**src/rtl/serial_sub_pkg.sv**
```systemverilog
// Shared types and constants for the bit-serial subtractor.
// State encoding, default width and small state helpers.
package serial_sub_pkg;

  localparam int N_DEFAULT = 8;

  typedef enum logic [1:0] {
    IDLE = 2'b00,
    SUB  = 2'b01,
    NEG  = 2'b10,
    DONE = 2'b11
  } state_t;

  function automatic logic is_busy(input state_t s);
    return (s == SUB) || (s == NEG);
  endfunction

endpackage

```
**src/rtl/serial_sub_fs.sv**
```systemverilog
// Single-bit full subtractor cell.
// d = a - b - bin, bout set when the bit underflows.
module fs (
  input  logic a,
  input  logic b,
  input  logic bin,
  output logic d,
  output logic bout
);

  assign d    = a ^ b ^ bin;
  assign bout = (~a & b) | (~(a ^ b) & bin);

endmodule

```
**src/rtl/serial_sub.sv**
```systemverilog
// Bit-serial unsigned subtractor, LSB first, one cell.
// A negative result is negated serially to form |A - B|.
module serial_sub
  import serial_sub_pkg::*;
#(
  parameter int N = N_DEFAULT
) (
  input  logic         Clock,
  input  logic         Reset,
  input  logic         Start,
  input  logic [N-1:0] A,
  input  logic [N-1:0] B,
  output logic [N-1:0] D,
  output logic         Bout,
  output logic [N-1:0] Mag,
  output logic         Busy,
  output logic         Done
);

  localparam int CW = (N > 1) ? $clog2(N) : 1;
  localparam logic [CW-1:0] LAST = CW'(N - 1);

  state_t        state;
  state_t        state_nxt;
  logic [N-1:0]  sa;
  logic [N-1:0]  sb;
  logic [N-2:0]  sr;
  logic [CW-1:0] cnt;
  logic          brw;
  logic          cell_a;
  logic          cell_b;
  logic          cell_d;
  logic          cell_bo;
  logic          last;
  logic [N-1:0]  res;

  // Cell operands: minuend bit in SUB, zero in NEG.
  always_comb begin
    cell_a = (state == SUB) ? sa[0] : 1'b0;
    cell_b = sb[0];
    last   = (cnt == LAST);
    res    = {cell_d, sr};
  end

  fs u_fs (
    .a    (cell_a),
    .b    (cell_b),
    .bin  (brw),
    .d    (cell_d),
    .bout (cell_bo)
  );

  // Next-state decode; SUB exit depends on the final borrow.
  always_comb begin
    state_nxt = state;
    unique case (state)
      IDLE: if (Start) state_nxt = SUB;
      SUB:  if (last) state_nxt = cell_bo ? NEG : DONE;
      NEG:  if (last) state_nxt = DONE;
      DONE: state_nxt = IDLE;
      default: state_nxt = IDLE;
    endcase
  end

  // State, shift datapath and registered results.
  always_ff @(posedge Clock) begin
    if (Reset) begin
      state <= IDLE;
      sa    <= '0;
      sb    <= '0;
      sr    <= '0;
      cnt   <= '0;
      brw   <= 1'b0;
      D     <= '0;
      Bout  <= 1'b0;
      Mag   <= '0;
      Busy  <= 1'b0;
      Done  <= 1'b0;
    end else begin
      state <= state_nxt;
      Busy  <= is_busy(state_nxt);
      Done  <= (state_nxt == DONE);
      unique case (state)
        IDLE: begin
          if (Start) begin
            sa  <= A;
            sb  <= B;
            sr  <= '0;
            cnt <= '0;
            brw <= 1'b0;
          end
        end
        SUB: begin
          sa  <= sa >> 1;
          sb  <= sb >> 1;
          sr  <= res[N-1:1];
          brw <= cell_bo;
          cnt <= cnt + CW'(1);
          if (last) begin
            cnt <= '0;
            brw <= 1'b0;
            if (cell_bo) begin
              // Keep the raw difference in sa, negate it from sb.
              sa <= res;
              sb <= res;
              sr <= '0;
            end else begin
              D    <= res;
              Bout <= 1'b0;
              Mag  <= res;
            end
          end
        end
        NEG: begin
          sb  <= sb >> 1;
          sr  <= res[N-1:1];
          brw <= cell_bo;
          cnt <= cnt + CW'(1);
          if (last) begin
            cnt  <= '0;
            brw  <= 1'b0;
            D    <= sa;
            Bout <= 1'b1;
            Mag  <= res;
          end
        end
        DONE: begin
        end
        default: begin
        end
      endcase
    end
  end

endmodule

```
**config.mk**
```make
export PLATFORM = asap7
export DESIGN_NAME = serial_sub
export DESIGN_NICKNAME = d
export VERILOG_FILES = /design/src/rtl/serial_sub_pkg.sv /design/src/rtl/serial_sub_fs.sv /design/src/rtl/serial_sub.sv
export SDC_FILE = /design/constraint.sdc
export NUM_CORES = 1
export LEC_CHECK = 0
export ABC_CLOCK_PERIOD_IN_PS = 870
export BUFFER_PORTS_ARGS = -buffer_cell BUFx2_ASAP7_75t_R
export CORE_MARGIN = 1.2
export CORE_UTILIZATION = 58
export CORNER = WC
export CTS_CLUSTER_SIZE = 14
export DETAILED_ROUTE_END_ITERATION = 6
export PLACE_DENSITY_LB_ADDON = 0.15
export REMOVE_ABC_BUFFERS = 1
export SYNTH_ARGS = -nofsm -noshare
export SYNTH_HDL_FRONTEND = slang
export SYNTH_SLANG_ARGS = --single-unit
```
**constraint.sdc**
```tcl
# times in ps, capacitances in fF
create_clock -name Clock -period 870 [get_ports Clock]
set_clock_uncertainty 10 [all_clocks]
set_input_delay 130.5 -clock Clock [delete_from_list [all_inputs] [get_ports Clock]]
set_output_delay 130.5 -clock Clock [all_outputs]
set_load 5 [all_outputs]
```
# Word-level counts from Yosys, hierarchy flattened
# Cells that the tools add are included.
# op_classes
n_mul	0
bitwise	7
shift	0
n_div	0
addsub	1
n_lt_le_gt_ge	0
n_reduce_logical	11
mux	34
n_eq_ne	11
# ops
op	count
two-way mux 8 bit	10
one-hot mux 8 bit (2 select lines)	3
one-hot mux 8 bit (3 select lines)	1
two-way mux 7 bit	3
one-hot mux 7 bit (3 select lines)	1
== test 2 bit (second input constant)	4
!= test 2 bit (second input constant)	4
one-hot mux 2 bit (4 select lines)	1
two-way mux 1 bit	7
two-way mux 2 bit	3
two-way mux 3 bit	2
one-hot mux 3 bit (2 select lines)	1
AND reduction 2 bit	3
nonzero test 2 bit	3
== test 2 x 1 -> 1 bit (second input constant)	2
one-hot mux 1 bit (2 select lines)	2
AND reduction 4 bit	1
adder 3 x 1 -> 3 bit (second input constant)	1
== test 3 bit (second input constant)	1
nonzero test 3 bit	1
bitwise AND 1 bit	2
logical NOT 2 bit	1
NOT 1 bit	2
OR reduction 2 bit	1
3 further kinds	4
# word_totals
ramBits	0
romBits	0
memories	0
register_bits	48
latchBits	0
out_inout_bits	19
elab_cells	75

# Depth between registers and ports, before layout
# Gate-level depths: netlist of the first run.
# depth
ltp_word	11
depth_mapped	11
mapped_depth_nobuf	7

# By module
# From an unflattened synthesis of the first run, not the netlist that was laid out.
# hier_totals
cells_unflattened	330
hier_area_um2	41.815
# by_module_without_submodules
mod	instances	area_per_inst_um2	cells_each
serial_sub	1	41.466	327
fs	1	0.350	3

# Worst setup path before layout of the first run
# No wires, ideal clock.
# synth_timing
path_kind	reg-to-reg
startpoint	register state[1]
endpoint	register Mag[7]
path_slack_ps	289.7
arrival_time_ps	543.0
stages_incl_launch_ff	12
t_required_ps	832.7
synth_period_minus_slack_ps	580.3
path_cell_list	DFFHQNx1 BUFx2 INVx1 BUFx2 OR3x1 FAx1 INVx1 OR4x1 BUFx6f NAND2x2 OA211x2 BUFx3
# synth_between
elab_chain_cells	8
word_cells_on_any_way	19
# synth_lines
item	line_no	rtl
start: declaration	serial_sub.sv:23	state_t state;
start signal: assignment	serial_sub.sv:80	state <= state_nxt;
== test 2 x 1 -> 1 bit	serial_sub.sv:39, serial_sub.sv:83	
two-way mux 1 bit	serial_sub.sv:39	cell_a = (state == SUB) ? sa[0] : 1'b0;
XOR 1 bit	serial_sub_fs.sv:11, serial_sub_fs.sv:12	
NOT 1 bit	serial_sub_fs.sv:12	assign bout = (~a & b) | (~(a ^ b) & bin);
bitwise AND 1 bit	serial_sub_fs.sv:12	
OR 1 bit	serial_sub_fs.sv:12	
!= test 2 bit (no source line)	-	
AND reduction 4 bit (no source line)	-	
end signal: assignment	serial_sub.sv:110	Mag <= res;
end signal: assignment	serial_sub.sv:124	Mag <= res;
end: declaration	serial_sub.sv:15	output logic [N-1:0] Mag,
# Several ways; a longest one is shown, not always the timed one. The select of a mux whose other input is x is not followed.
# A chain may end at the register's enable or synchronous reset.

# Final worst setup path of the first run
# Ends and elaborated chain as after synthesis.

==> results of run 1 <==
layer usage:
metal	up-vias	track usage	share of wire
M1	1030	-	-
M2	1417	0.173	0.38
M3	126	0.159	0.51
M4	23	0.0223	0.075
M5	0	0.0212	0.030
M6	0	0	0
M7	-	0	0
layout make-up:
class                           instances  area [um^2]  area share
Inverter                               30         1.31      0.0321
Multi-Input combinational cell        170         20.1       0.492
Sequential cell                        48         14.0       0.343
Clock buffer                            7        0.642      0.0157
Timing Repair Buffer                   42         3.06      0.0750
Tap cell                               58         1.69      0.0414
placed cells by master (no fill, tap or decap):
cell      synthesis  layout
AND2x2            2       2
AND3x1           15      15
AND4x1            9       9
AO21x1           19      19
AO21x2            8       8
AO221x1           1       1
AOI211x1         16      16
AOI21x1          11      11
AOI221x1         14      14
BUFx10            0       1
BUFx2            24      48
DFFHQNx1         48      47
DFFHQNx2          0       1
FAx1              1       1
INVx1            30      30
NAND2x1           3       3
NAND2x2           1       1
NAND3x1           1       1
NOR3x1            1       1
OA211x2          20      20
OA21x2            3       3
OAI21x1          17      17
OR2x2            18      18
OR3x1             5       5
OR3x2             1       1
OR4x1             3       3
XOR2x2            1       1
logic make-up after synthesis:
group / Yosys count / share of synthesized area
adders and majority gates: 1 / 0.00537
xor gates and xnor gates: 1 / 0.00422
AOI/OAI and AO/OA: 109 / 0.373
buffers and inverters: 61 / 0.103
and+or+nand+nor: 59 / 0.146
DFF: 48 / 0.368
worst paths after layout:
kind	from	to	cells after the start
setup / recovery	state[1]	Mag[7]	7
hold / removal	sb[6]	sb[6]	1
setup reg to reg	state[1]	Mag[7]	7
hold reg to reg	sb[6]	sb[6]	1
metrics by stage:
stage | hold WS (ps) | power [mW] | worst slack, ps | instance area [um^2]
6_report | 75.3 | 0.0940 | 183 | 40.8
5_1_grt | 80.7 | 0.0963 | 151 | 40.8
4_1_cts | 75.4 | 0.0941 | 187 | 40.8
3_5_place_dp | 75.5 | 0.0713 | 195 | 40.2
3_3_place_gp | 75.1 | 0.0712 | 204 | 40.2
2_1_floorplan | 70.1 | 0.0674 | 190 | 35.4
power breakdown:
| part | switching [mW] | total [mW] | internal (mW) |
|---|---|---|---|
| combinational | 0.00756 | 0.0140 | 0.00611 |
| sequential | 0.00163 | 0.0552 | 0.0534 |
| clock | 0.0155 | 0.0248 | 0.00929 |
| total | 0.0247 | 0.0940 | 0.0688 |
flip-flops by register name, indices dropped and copies added (netlist names):
register,count
D,8
Mag,8
sa,8
sb,8
sr,7
cnt,3
state,2
Bout,1
Busy,1
Done,1
brw,1
worst register-to-register path, delay by kind of cell (launching register included):
family	cells	stage delay, ps
AOI/OAI and AO/OA	1	66
buffers and inverters	2	65
adders and majority gates	1	60
DFF	1	168
and+or+nand+nor	3	297
==> flow_summary.yaml, run 1 <==
cells_and_area:
  drive_gt1_frac: 0.350
  stdcell_count: 355
  nFillCells: 361
  fin_nets: 317
  antennaDiodeCount: 0
  syn_to_final_growth_pct: 7.40
  post-route-util: 0.648
worst_setup_path:
  crit_family: "simple AND/OR/NAND/NOR gates"
  cp_cell_sequence: "INVx1 > OR3x1 > FAx1 > INVx1 > OR4x1 > NAND2x2 > OA211x2"
  worstSetupPathType: "reg -> reg"
  reg2reg_slack_ps: 183
  cpMostUsedCell: "INVx1"
  path_max_fanout: 18
  slowest_delay_ps: 168
  cp_data_required_time_ps: 921
  worst_setup_path_end_kind: "flip-flop"
  cp.arrival_ps: 737
  crit_buf_inv: 2
  cp-start-kind: "flip-flop"
  slowest_stage: "DFFHQNx1"
clock_tree:
  cts.repair.resized: 0
  cts_max_level: 2
  clk_path_buf_depth: 2
  clk_latency_ps: 84
  cts_hold_buffers: 0
  ctsRootBufferMaster: "BUFx2"
  clkTransAtPathRegs_ps: 67
  postCtsSetupRepairBufs: 0
  cts_buffers: 5
  cts.sinks: 48
  cts_tree: "built"
sta:
  fmax_ghz: 1.46
  rsz0062_at_grt: "no"
  drv_slew: 0
  finalCritPeriodShare: 0.789
  setup_viol: 0
  min_period_ps: 687
  setup_tns_ps: 0
  max_slew_margin: 0.249
  worst_pin_slew_ps: 240
  hold_viol_final: 0
grt:
  grt_max_degree: 28
  grt_pass1_vias: 2370
  grt_pass1_wl_um: 1120
  gr-total-overflow: 0
  gr-usage-all-layers: 0.0777
place:
  port_buffers: 37
  hpwlAfterDp_um: 489
  gp_congestion: 0.526
  placed_cells: 348
die:
  die_w_um: 10.5
  dieArea_um2: 110
  die_y_um: 10.5
  fp-row-count: 29
  start_util: 0.603
  core_region_area_um2: 63.0
  ioPinCount: 38
drt:
  via_per_inst: 7.31
  vias: 2596
  m4_length_um: 52
  drt-total-wl_um: 694
  ant_nets: 0
  first_pass_iters: 4
  wl_m3_um: 352
  avgRoutedWirePerCell_um: 1.95
  drt-initial-drc-count: 67
  route.detailed.drc: 0
  m2_length_um: 267
yosys:
  ys_ff_latch: 48
  synth.cell_area_um2: 38.0
  synthTopCellsByCount: "DFFHQNx1 (48), INVx1 (30), BUFx2 (24), OA211x2 (20), AO21x1 (19)"
  avgSynthCellArea_um2: 0.136
  yosys_warnings: 1
  yosysMostFrequentCell: "DFFHQNx1"
  synth_cell_types: 27
  synth_top_area_cell: "DFFHQNx1"
  synthCells: 279
  yosysTopAreaCellShare: 0.368
  synth_seq_area_share: 0.368
  synth_ff_type: "DFFHQNx1"
  synthTopCellsByArea: "DFFHQNx1 (37%), AOI221x1 (7.5%), AOI211x1 (7.4%)"
  synthArstFlopShare: 0
power:
  power.leakage_nw: 482
  ir_drop_uv: 1040
  power_density_nw_per_um2: 2300
hold_path:
  holdCritPathClass: "reg -> reg"
flow_run:
  cap_violations: 0
outcome:
  status: "finished clean"
Note: power is estimated with default switching activity, not from simulation.
==> run 2, diff against run 1 <==
--- a/config.mk
+++ b/config.mk
@@ -5,7 +5,8 @@
 export SDC_FILE = /design/constraint.sdc
 export NUM_CORES = 1
 export LEC_CHECK = 0
-export ABC_CLOCK_PERIOD_IN_PS = 870
+export ABC_AREA = 1
+export ABC_CLOCK_PERIOD_IN_PS = 640
 export BUFFER_PORTS_ARGS = -buffer_cell BUFx2_ASAP7_75t_R
 export CORE_MARGIN = 1.2
 export CORE_UTILIZATION = 58
==> constraint.sdc (replaced) <==
# times in ps, capacitances in fF
create_clock -name Clock -period 640 [get_ports Clock]
set_clock_uncertainty 10 [all_clocks]
set_input_delay 96 -clock Clock [delete_from_list [all_inputs] [get_ports Clock]]
set_output_delay 96 -clock Clock [all_outputs]
set_load 5 [all_outputs]
==> run 2 against run 1 <==
  * Worst hold slack lost 49 ps
  * Power increased by 42%
  * Largest power group unchanged
  * Combinational power up 71%
  * Final cell count is 15% higher
  * Utilization grew 2.6 points
  * Wire length down 4.6%
  * Clock power increased by 35%
  * First-iteration DRC count is 87% lower
  * Synthesized area increased by 1.0%
  * Non-clock buffer count up 5
  * Critical path depth up 2
  * Count of clock-buffer cells in the layout stayed put
==> flow_summary.yaml, run 2 <==
sta:
  drv_slew: 0
  worst_pin_slew_ps: 211
  max_slew_margin: 0.341
  worst_slack_ps: 96.8
  min_period_ps: 543
  setup_viol: 0
  whs_ps: 26.0
  setup_tns_ps: 0
  finalCritPeriodShare: 0.849
  rsz0062_at_grt: "no"
  hold_viol_final: 0
  fmax_ghz: 1.84
cells_and_area:
  design_area_um2: 42.5
  drive_gt1_frac: 0.219
  stdcell_count: 410
  fin_nets: 371
  post-route-util: 0.674
  layout_commonest_cell: "AOI21x1"
  final_cell_mix: "AOI21x1 (58), NAND2x1 (55), DFFHQNx1 (48), BUFx2 (48), AO21x1 (45)"
  syn_to_final_growth_pct: 10.6
  antennaDiodeCount: 0
clock_tree:
  clkTransAtPathRegs_ps: 66
  cts_max_level: 2
  cts_hold_buffers: 0
  clk_path_buf_depth: 2
  clk_latency_ps: 85
  postCtsSetupRepairBufs: 0
  cts.repair.resized: 0
  ctsRootBufferMaster: "BUFx2"
  cts.sinks: 48
  cts_buffers: 5
  cts_tree: "built"
flow_run:
  cap_violations: 0
yosys:
  synth.cell_area_um2: 38.4
  synthCells: 316
  yosysTopAreaCellShare: 0.364
  synthTopCellsByCount: "AOI21x1 (58), NAND2x1 (55), DFFHQNx1 (48), AO21x1 (45), INVx1 (41)"
  avgSynthCellArea_um2: 0.122
  ys_ff_latch: 48
  synth_seq_area_share: 0.364
  yosys_warnings: 1
  synthArstFlopShare: 0
  yosysMostFrequentCell: "AOI21x1"
  synth_cell_types: 25
  synth_ff_type: "DFFHQNx1"
  synthTopCellsByArea: "DFFHQNx1 (36%), AOI21x1 (18%), NAND2x1 (13%)"
  synth_top_area_cell: "DFFHQNx1"
drt:
  wl_m3_um: 311
  m2_length_um: 262
  via_per_inst: 6.41
  ant_nets: 0
  m4_length_um: 63
  avgRoutedWirePerCell_um: 1.61
  drt-total-wl_um: 662
  route.detailed.drc: 0
  first_pass_iters: 2
  drt-initial-drc-count: 9
  vias: 2627
die:
  dieArea_um2: 111
  start_util: 0.610
  core_region_area_um2: 63.0
  ioPinCount: 38
  die_y_um: 10.5
  fp-row-count: 29
  die_w_um: 10.5
worst_setup_path:
  cp.arrival_ps: 594
  path_max_fanout: 7
  cp_data_required_time_ps: 691
  worst_setup_path_end_kind: "flip-flop"
  worstSetupPathType: "reg -> reg"
  worstSetupStartpoint: "state[1]"
  cp-start-kind: "flip-flop"
  reg2reg_depth: 9
  r2r_start: "state[1]"
grt:
  grt_pass1_wl_um: 1120
  grt_max_degree: 25
  grt_pass1_vias: 2485
  gr-usage-all-layers: 0.0767
  gr-total-overflow: 0
power:
  ir_drop_uv: 920
  power_density_nw_per_um2: 3130
  power.total_uw: 133
  power.leakage_nw: 497
place:
  hpwlAfterDp_um: 493
  port_buffers: 37
  dp_worst_setup_slack_ps: 109
  gp_congestion: 0.542
  placed_cell_area_um2: 41.8
  placed_cells: 402
hold_path:
  holdCritPathClass: "in -> reg"
  hold_path_depth: 3
  min_from: "B[7]"
outcome:
  status: "finished clean"
-- run 2: cell types whose count changed in the layout (fill, tap and decap cells not counted), moves of 14 or more --
cell      before  now
NAND2x1        3   55
AOI21x1       11   58
AO21x1        19   45
OA211x2       20    2
AOI211x1      16    0
OR2x2         18    2
AOI221x1      14    0
NOR2x1         0   14
-- run 2: cell families (layout without fill, tap and decap cells) --
logic type                 after synthesis  after routing  share of synthesized area
AOI/OAI and AO/OA                      123            123                      0.336
adders and majority gates                1              1                    0.00532
buffers and inverters                   62             98                     0.0995
DFF                                     48             48                      0.364
and+or+nand+nor                         82             82                      0.195
-- run 2: report_power, final --
| part | switching, mW | leakage, nW | internal (mW) |
|---|---|---|---|
| Sequential | 0.00210 | 127 | 0.0733 |
| Combinational | 0.0136 | 360 | 0.00998 |
| Clock | 0.0223 | 9.55 | 0.0113 |
| Total | 0.0380 | 497 | 0.0946 |
-- run 2: per-layer routing --
| metal | vias up | global-route usage | share of wire |
|---|---|---|---|
| M7 | - | 0 | 0 |
| M6 | 0 | 0 | 0 |
| M5 | 0 | 0.0233 | 0.036 |
| M4 | 25 | 0.0247 | 0.095 |
| M3 | 134 | 0.146 | 0.47 |
| M2 | 1384 | 0.179 | 0.40 |
| M1 | 1084 | - | - |
-- run 2: worst paths after layout --
path	endpoint	slack, ps
max	sb[5]	97
min reg2reg	sr[4]	74
max reg2reg	sb[5]	97
min	sb[7]	26
-- run 2: layout make-up --
class	count	area, um^2
sequential	48	14.0
clock buffer	7	0.598
inverter	43	2.00
timing repair buffer	47	3.51
multi-input combinational	206	20.6
clock inverter	1	0.0729
tap	58	1.69
fill	386	20.5
-- run 2: critical path: stages, from the launching register on --
cell and delay, ps:
DFFHQNx1 132, INVx4 29, NOR2x2 39, NAND2x1 41
FAx1 45, INVx1 36, AND3x1 84, BUFx3 59
AOI21x1 21, AOI21x1 22
==> run 3, diff against run 2 <==
--- a/config.mk
+++ b/config.mk
@@ -6,7 +6,7 @@
 export NUM_CORES = 1
 export LEC_CHECK = 0
 export ABC_AREA = 1
-export ABC_CLOCK_PERIOD_IN_PS = 640
+export ABC_CLOCK_PERIOD_IN_PS = 561
 export BUFFER_PORTS_ARGS = -buffer_cell BUFx2_ASAP7_75t_R
 export CORE_MARGIN = 1.2
 export CORE_UTILIZATION = 58
==> constraint.sdc (replaced) <==
# times in ps, capacitances in fF
create_clock -name Clock -period 561 [get_ports Clock]
set_clock_uncertainty 10 [all_clocks]
set_input_delay 84.15 -clock Clock [delete_from_list [all_inputs] [get_ports Clock]]
set_output_delay 84.15 -clock Clock [all_outputs]
set_load 5 [all_outputs]
==> run 3 against run 2 <==
  * Combinational power is 15% higher
  * Highest routed layer unchanged
  * Critical path depth stayed put
  * Die area did not move
  * Utilization about the same
  * Cell area barely moved
==> flow_summary.yaml, run 3 (same netlist as run 2, synthesis figures left out) <==
outcome:
  status: "finished clean"
die:
  fp-row-count: 29
  die_w_um: 10.5
  core_region_area_um2: 63.0
  start_util: 0.610
  ioPinCount: 38
  dieArea_um2: 111
  die_y_um: 10.5
clock_tree:
  cts_tree: "built"
  clk_path_buf_depth: 2
  cts.repair.resized: 0
  cts_max_level: 2
  ctsRootBufferMaster: "BUFx2"
  cts_buffers: 5
  clkTransAtPathRegs_ps: 67
  cts.sinks: 48
  clk_latency_ps: 85
  cts_hold_buffers: 0
  postCtsSetupRepairBufs: 0
power:
  power.total_uw: 150
  power_density_nw_per_um2: 3540
  power.leakage_nw: 495
  ir_drop_uv: 1210
place:
  hpwlAfterDp_um: 485
  placed_cell_area_um2: 41.9
  dp_worst_setup_slack_ps: 65.7
  placed_cells: 404
  port_buffers: 37
  gp_congestion: 0.538
sta:
  whs_ps: 16.6
  finalCritPeriodShare: 0.896
  setup_tns_ps: 0
  min_period_ps: 503
  rsz0062_at_grt: "no"
  worst_pin_slew_ps: 215
  worst_slack_ps: 58.1
  fmax_ghz: 1.99
  hold_viol_final: 0
  setup_viol: 0
  max_slew_margin: 0.327
  drv_slew: 0
drt:
  highest_layer: "M5"
  first_pass_iters: 3
  route.detailed.drc: 0
  drt-total-wl_um: 664
  m4_length_um: 58
  avgRoutedWirePerCell_um: 1.62
  m2_length_um: 270
  via_per_inst: 6.29
  drt-initial-drc-count: 26
  ant_nets: 0
  vias: 2585
  wl_m3_um: 309
worst_setup_path:
  worstSetupPathType: "reg -> reg"
  crit_buf_inv: 3
  r2r_start: "state[1]"
  cp-start-kind: "flip-flop"
  slowest_stage: "DFFHQNx1"
  worstSetupStartpoint: "state[1]"
  slowest_delay_ps: 109
  crit_family: "simple AND/OR/NAND/NOR gates"
  worst_setup_path_end_kind: "flip-flop"
  cpMostUsedCell: "NAND2x1"
  cp_cell_sequence: "INVx4 > NOR2x2 > NAND2x1 > FAx1 > INVx1 > AND3x1 > BUFx3 > NAND2x1 > AOI21x1"
  cp_data_required_time_ps: 615
  reg2reg_slack_ps: 58
  path_max_fanout: 12
  cp.arrival_ps: 557
grt:
  gr-total-overflow: 0
  grt_pass1_wl_um: 1110
  grt_pass1_vias: 2463
  grt_max_degree: 21
  gr-usage-all-layers: 0.0771
cells_and_area:
  post-route-util: 0.674
  design_area_um2: 42.5
  syn_to_final_growth_pct: 10.6
  layout_commonest_cell: "AOI21x1"
  nFillCells: 373
  antennaDiodeCount: 0
  stdcell_count: 411
  final_cell_mix: "AOI21x1 (58), NAND2x1 (55), BUFx2 (51)"
  fin_nets: 373
  drive_gt1_frac: 0.221
flow_run:
  cap_violations: 0
hold_path:
  min_from: "B[7]"
  holdCritPathClass: "in -> reg"
run 3: cell count changes in the layout (fill, tap and decap cells not counted), sizes merged:
cell  previous run  this run
INV             44        43
BUF             54        56
run 3: power breakdown:
part           switching (mW)  internal (mW)
sequential            0.00211         0.0836
combinational          0.0157         0.0115
clock                  0.0246         0.0122
total                  0.0424          0.107
run 3: worst paths after layout:
path                end  depth (start not counted)
hold / removal    sb[7]                          3
hold reg to reg   sb[4]                          2
setup reg to reg  sb[7]                          9
setup / recovery  sb[7]                          9
run 3: worst register-to-register path, delay by kind of cell (launching register included):
family / cells / stage delay, ps
AND/OR/NAND/NOR: 4 / 174
buffers and inverters: 3 / 125
flip-flops: 1 / 109
adder cells (fa/ha/maj): 1 / 44
AO/OA/AOI/OAI: 1 / 22
run 3: area by class of cell:
cell class                      count  area (um^2)  share of cell area
Timing Repair Buffer               49         3.62              0.0851
Multi-Input combinational cell    206         20.6               0.485
Sequential cell                    48         14.0               0.329
Inverter                           43         2.00              0.0470
Clock buffer                        7        0.598              0.0141
Tap cell                           58         1.69              0.0398
run 3: layer usage:
| layer | vias to the layer above | track usage |
|---|---|---|
| M1 | 1087 | - |
| M2 | 1354 | 0.179 |
| M3 | 116 | 0.147 |
| M4 | 28 | 0.0251 |
| M5 | 0 | 0.0245 |
| M6 | 0 | 0 |
| M7 | - | 0 |
